**src/rtl/irq_arbiter.sv**
```systemverilog
// Multi-source interrupt arbiter feeding CP0's single external interrupt input.
// Per-source sync/pending slices feed a priority picker and a REQ/SERVICE handshake FSM.

module irq_arbiter_src #(
   parameter int SYNC_STAGES = 2
) (
   input  logic clk,
   input  logic rst,
   input  logic irq,
   input  logic edge_mode,
   input  logic edge_chg,
   input  logic clr,
   output logic pend
);
   logic [SYNC_STAGES-1:0] sync;
   logic                   s;
   logic                   s_d;

   assign s = sync[SYNC_STAGES-1];

   always_ff @(posedge clk) begin
      if (rst) begin
         sync <= '0;
         s_d  <= 1'b0;
         pend <= 1'b0;
      end else begin
         sync <= {sync[SYNC_STAGES-2:0], irq};
         s_d  <= s;
         // A fresh edge outranks a same-cycle clear so no interrupt is lost.
         if (edge_chg)
            pend <= 1'b0;
         else if (!edge_mode)
            pend <= s;
         else if (s && !s_d)
            pend <= 1'b1;
         else if (clr)
            pend <= 1'b0;
      end
   end
endmodule

module irq_arbiter #(
   parameter int N_SRC       = 8,
   parameter int SYNC_STAGES = 2,
   parameter int ROUND_ROBIN = 0
) (
   input  logic             clk,
   input  logic             rst,
   input  logic [N_SRC-1:0] irq_src,
   input  logic             cfg_we,
   input  logic [1:0]       cfg_addr,
   input  logic [31:0]      cfg_wdata,
   output logic [31:0]      cfg_rdata,
   input  logic             eret,
   input  logic             ir_taken,
   output logic             ir_out,
   output logic [3:0]       active_id,
   output logic             busy
);
   localparam logic [1:0] IDLE    = 2'd0;
   localparam logic [1:0] REQ     = 2'd1;
   localparam logic [1:0] SERVICE = 2'd2;

   logic [1:0]         state;
   logic [N_SRC-1:0]   mask;
   logic [N_SRC-1:0]   edge_mode;
   logic [N_SRC-1:0]   edge_chg;
   logic [N_SRC-1:0]   pend;
   logic [N_SRC-1:0]   elig;
   logic [N_SRC-1:0]   w1c;
   logic [N_SRC-1:0]   take_clr;
   logic [N_SRC-1:0]   rot;
   logic [2*N_SRC-1:0] dbl;
   logic [3:0]         rr_ptr;
   logic [3:0]         base;
   logic [3:0]         win;
   logic [4:0]         kk;
   logic [4:0]         widx;
   logic               found;
   logic               taken;
   logic               unused_wdata;

   assign unused_wdata = ^cfg_wdata[31:N_SRC];
   assign taken        = (state == REQ) && ir_taken;
   assign elig         = pend & mask;
   assign edge_chg     = (cfg_we && cfg_addr == 2'd2) ? (cfg_wdata[N_SRC-1:0] ^ edge_mode) : '0;

   always_ff @(posedge clk) begin
      if (rst) begin
         mask      <= '0;
         edge_mode <= '0;
      end else if (cfg_we) begin
         if (cfg_addr == 2'd0) mask      <= cfg_wdata[N_SRC-1:0];
         if (cfg_addr == 2'd2) edge_mode <= cfg_wdata[N_SRC-1:0];
      end
   end

   for (genvar i = 0; i < N_SRC; i++) begin : g_src
      assign w1c[i]      = cfg_we && (cfg_addr == 2'd1) && cfg_wdata[i];
      assign take_clr[i] = taken && (active_id == 4'(i));
      irq_arbiter_src #(.SYNC_STAGES(SYNC_STAGES)) u_src (
         .clk       (clk),
         .rst       (rst),
         .irq       (irq_src[i]),
         .edge_mode (edge_mode[i]),
         .edge_chg  (edge_chg[i]),
         .clr       (w1c[i] || take_clr[i]),
         .pend      (pend[i])
      );
   end

   // Rotate eligibility so the search always starts at bit 0, then map back.
   always_comb begin
      base  = (ROUND_ROBIN != 0) ? rr_ptr : 4'd0;
      dbl   = {elig, elig} >> base;
      rot   = dbl[N_SRC-1:0];
      found = |elig;
      kk    = '0;
      for (int k = N_SRC - 1; k >= 0; k--)
         if (rot[k]) kk = 5'(k);
      widx = kk + {1'b0, base};
      if (widx >= 5'(N_SRC)) widx = widx - 5'(N_SRC);
      win = widx[3:0];
   end

   always_ff @(posedge clk) begin
      if (rst) begin
         state     <= IDLE;
         active_id <= '0;
         rr_ptr    <= '0;
      end else begin
         case (state)
            IDLE: if (found) begin
               active_id <= win;
               state     <= REQ;
            end
            // Request is held regardless of source/mask changes until CP0 takes it.
            REQ: if (ir_taken) begin
               state  <= SERVICE;
               rr_ptr <= (active_id == 4'(N_SRC - 1)) ? 4'd0 : active_id + 4'd1;
            end
            SERVICE: if (eret) state <= IDLE;
            default: state <= IDLE;
         endcase
      end
   end

   assign ir_out = (state == REQ);
   assign busy   = (state == REQ) || (state == SERVICE);

   always_comb begin
      cfg_rdata = '0;
      case (cfg_addr)
         2'd0: cfg_rdata[N_SRC-1:0] = mask;
         2'd1: cfg_rdata[N_SRC-1:0] = pend;
         2'd2: cfg_rdata[N_SRC-1:0] = edge_mode;
         default: cfg_rdata = {busy, 27'b0, active_id};
      endcase
   end
endmodule
```
**config.mk**
```make
export PLATFORM = ihp-sg13g2
export DESIGN_NAME = irq_arbiter
export DESIGN_NICKNAME = d
export VERILOG_FILES = /design/src/rtl/irq_arbiter.sv
export SDC_FILE = /design/constraint.sdc
export NUM_CORES = 1
export LEC_CHECK = 0
export BUFFER_PORTS_ARGS = -buffer_cell sg13g2_buf_2
export CORE_MARGIN = 20
export CORE_UTILIZATION = 35
export DETAILED_ROUTE_END_ITERATION = 12
export GPL_TIMING_DRIVEN = 0
export PLACE_DENSITY = 0.67
export SLEW_MARGIN = 20
export SYNTH_ARGS = -nofsm -noshare
export SYNTH_HDL_FRONTEND = slang
export SYNTH_SLANG_ARGS = --single-unit
```
**constraint.sdc**
```tcl
create_clock -name clk -period 1.2 [get_ports clk]
set_input_delay 0.12 -clock clk [delete_from_list [all_inputs] [get_ports clk]]
set_output_delay 0.12 -clock clk [all_outputs]
set_load 0.05 [all_outputs]
```
==> results by stage <==
Setup path:
- The register-to-register setup slack is 170 ps.
- The critical path startpoint is cfg_addr[0].
- Data on the critical path is required at its endpoint by 1080 ps.
- For the worst flop-to-flop path, the logic depth is 4.
- In this run the critical register-to-register path is launched from g_src[7].u_src.pend.
- STA classifies the critical path startpoint as a primary input.
- The critical path data arrival time is 1010 ps.
- STA classifies the critical path endpoint as a primary output.
- Of all nets on the critical path, the largest fanout is 8.
- The critical path in this run is classified as primary input to primary output.
- In this run the critical register-to-register path is captured at active_id[0].

Route:
- The detailed router finished its first iteration with 129 violations.
- The count of nets left with antenna violations after detail routing is 0.
- Summed over all layers, the routed wires come to 9.61 mm.
- The remaining design rule violation count is 0.
- In the routed layout, each cell is associated on average with a via count of 5.05.
- The first detailed-routing pass took 4 iterations.
- The via total after detailed routing is 2210.
- Dividing the detail-routed wire length by the instance count gives 21.9 um.

Power:
- Summed over all cells, the static leakage comes to 513 nW.
- Power comes to 3.44 mW.
- VDD sags by at most 0.00339 V.
- The areal power density over the cells is 558 mW/mm^2.

Logic synthesis:
- The fraction of the yosys area taken by sequential cells is 51.5%.
- In this run, distinct cell masters in the synthesized netlist total 27.
- Sorting the synthesized cells by area gives the leading types as sg13g2_dfrbpq_1, sg13g2_nor2b_1, sg13g2_nand2_1.
- The cell taking the most area after synthesis is sg13g2_dfrbpq_1.
- The portion of synthesized cell area occupied by the leading cell type is 51.5%.
- The mean area per synthesized cell is 16.5 um^2.
- The cell count after synthesis is 305.
- The register bit count reported by yosys is 53.
- The warning count from the yosys run is 1.
- The combined area of all synthesized cells is 0.00504 mm^2.

Floorplanning:
- The floorplan has 31 rows.
- The flow inserted 0 tap cells.
- The initial utilization of the core area, before any placement, comes to 36.0%.
- The region available for standard cell placement spans 0.0140 mm^2.
- The floorplan step defined a die boundary enclosing 0.0256 mm^2.
- The floorplan step set the die height to 160 um.
- The width of the die is 160 um.
- During I/O placement, the number of pins put on the boundary was 85.

Worst hold path:
- The worst hold-check path type is primary input to flop.
- The startpoint of the most critical hold path is irq_src[6].
- For hold timing, the worst endpoint is g_src[6].u_src.sync[0].
- The worst hold path depth is 2.

CTS:
- The latest clock arrival within the worst-skew pair is 240 ps.
- The clock drives 53 sinks.
- Clock-pin slew was measured on the worst setup and hold paths at 50 ps.
- The tree is rooted in a sg13g2_buf_4.
- In this run, CTS created clock tree buffers numbering 9.
- The clock tree from TritonCTS is built.
- The H-tree depth is 3.
- The clock passes through at most 2 buffers.

Place:
- The cell count after placement is 424.
- The detailed placer's ending HPWL is 7.79 mm.
- The pre-CTS setup slack is -272 ps.
- Port buffering added 34 buffers.
- At the end of routability-driven placement, the weighted congestion stood at 0.518.

Run status:
- The run finished with clean final reports.

STA:
- Subtracting the final worst setup slack from the clock period gives 1130 ps.
- The number of max-fanout violations in the final report is 0.
- Setup repair after global routing left no endpoint under its margin.
- For the final routed database, the setup TNS stands at 0 ps.
- On the final layout, the worst clock skew is 7.38 ps.
- The final hold slack is 35.2 ps.
- The number of pins exceeding their max-slew limit in the final report is 0.
- The worst slew margin relative to its limit is 90.4%.
- Setup violations remaining at the end of the flow were counted as 0.
- Derived from the worst setup path, the maximum achievable clock frequency is 887 MHz.
- The share of the clock period used by the worst path after layout is 94.0%.
- The count of final hold-check violations is 0.
- The final setup slack of the worst path is 72.4 ps.
- The transition at the pin with the smallest max-transition slack is 241 ps.

Final layout:
- The number of nets in the final layout is 484.
- The proportion of layout cells with a drive suffix above 1 is 12.8%.
- In the layout the commonest cells are sg13g2_dfrbpq_1, sg13g2_tiehi, sg13g2_nand2_1.
- The filler-free cell count of the finished design is 438.
- The relative area change from synthesis to final layout is 22.3%.
- 0 antenna diodes ended up in the layout.

GRT:
- The via count of the first global-routing pass is 2326.
- The global routing usage summed across all routing layers is 5.19%.
- Global routing finished with a remaining overflow of 0.
- Entering global routing, the biggest net connects 9 pins.
- The first-pass GRT wire length is 14.9 mm.
- The initial antenna violation count is 0.

Run:
- The tool flagged a number of max-cap violations equal to 0.
-- synth_stat cells (all sizes together) --
library cell / instances
nand2b: 3
nor2: 5
nor2b: 35
o21ai: 33
a21o: 9
a21oi: 19
a22oi: 5
a221oi: 9
or2: 9
nand3b: 3
nand4: 1
mux2: 8
inv: 10
nand2: 42
and2: 12
tiehi: 1
buf: 39
nor3: 3
mux4: 3
nand3: 1
dfrbpq: 53
tielo: 1
and3: 1
-- flip-flops by register name (all words and copies together) (netlist names) --
register          flops
edge_mode             8
active_id             3
g_src.u_src.sync     16
g_src.u_src.s_d       8
state                 2
mask                  8
g_src.u_src.pend      8
-- worst max-delay path, cell delays in order --
cell and delay, ps:
sg13g2_buf_2 70, sg13g2_buf_2 100, sg13g2_buf_1 190, sg13g2_nor2b_2 220, sg13g2_nand2_1 80, sg13g2_o21ai_1 50, sg13g2_buf_2 180
-- metal layers --
| metal | GRT usage [%] | wire length, um | vias up | part of all wire (%) |
|---|---|---|---|---|
| Metal1 | - | - | 1238 | - |
| Metal2 | 12.6 | 5050 | 943 | 53 |
| Metal3 | 8.53 | 4320 | 29 | 45 |
| Metal4 | 0.0706 | 234 | 0 | 2.4 |
| Metal5 | 0 | 0 | - | 0 |
-- worst max path at each step --
stage | end | slack, ps | cells past startpoint
floorplan | cfg_rdata[31] | 30 | 3
global placement | cfg_rdata[4] | 190 | 6
detailed placement | g_src[4].u_src.pend | -270 | 10
CTS | cfg_rdata[7] | 30 | 7
global route | cfg_rdata[31] | 3 | 4
finish | cfg_rdata[5] | 70 | 7
-- logic make-up (layout without fill, tap and decap cells) --
kind of cell,after synthesis,in the layout,share of synthesized area (%)
flip-flops,53,53,51.5
AO/OA/AOI/OAI,75,75,15.3
AND/OR/NAND/NOR,115,115,19.3
multiplexers,11,11,5.14
buffers and inverters,49,107,8.49
other,2,77,0.288
-- power breakdown --
| part | total [mW] | switching, mW | internal, mW |
|---|---|---|---|
| Clock | 0.663 | 0.379 | 0.284 |
| Combinational | 0.318 | 0.199 | 0.119 |
| Sequential | 2.46 | 0.0227 | 2.44 |
| Total | 3.44 | 0.601 | 2.84 |
-- repair_timing --
| action | CTS | global route |
|---|---|---|
| endpoints found under the hold margin | 0 | 2 |
| hold buffers | 0 | 2 |
| setup buffers | 0 | 0 |
| gates resized for setup | 2 | 3 |
| endpoints found under the setup margin | 7 | 6 |
-- metrics by stage --
stage	area, um^2	util, %
after global routing	6170	44.0
final	6170	44.0
after global placement	5900	42.1
after detailed placement	5970	42.6
after floorplan	5590	-
after CTS	6120	43.7
-- final cells by class --
| cell class | count | area, um^2 |
|---|---|---|
| fill | 858 | 7840 |
| inverter | 10 | 54.4 |
| clock inverter | 3 | 16.3 |
| clock buffer | 9 | 131 |
| timing repair buffer | 46 | 425 |
| multi-input combinational | 201 | 2010 |
| sequential | 53 | 2600 |
| buffer | 39 | 374 |
| tie | 77 | 559 |
Note: power is estimated with default switching activity, not from simulation.
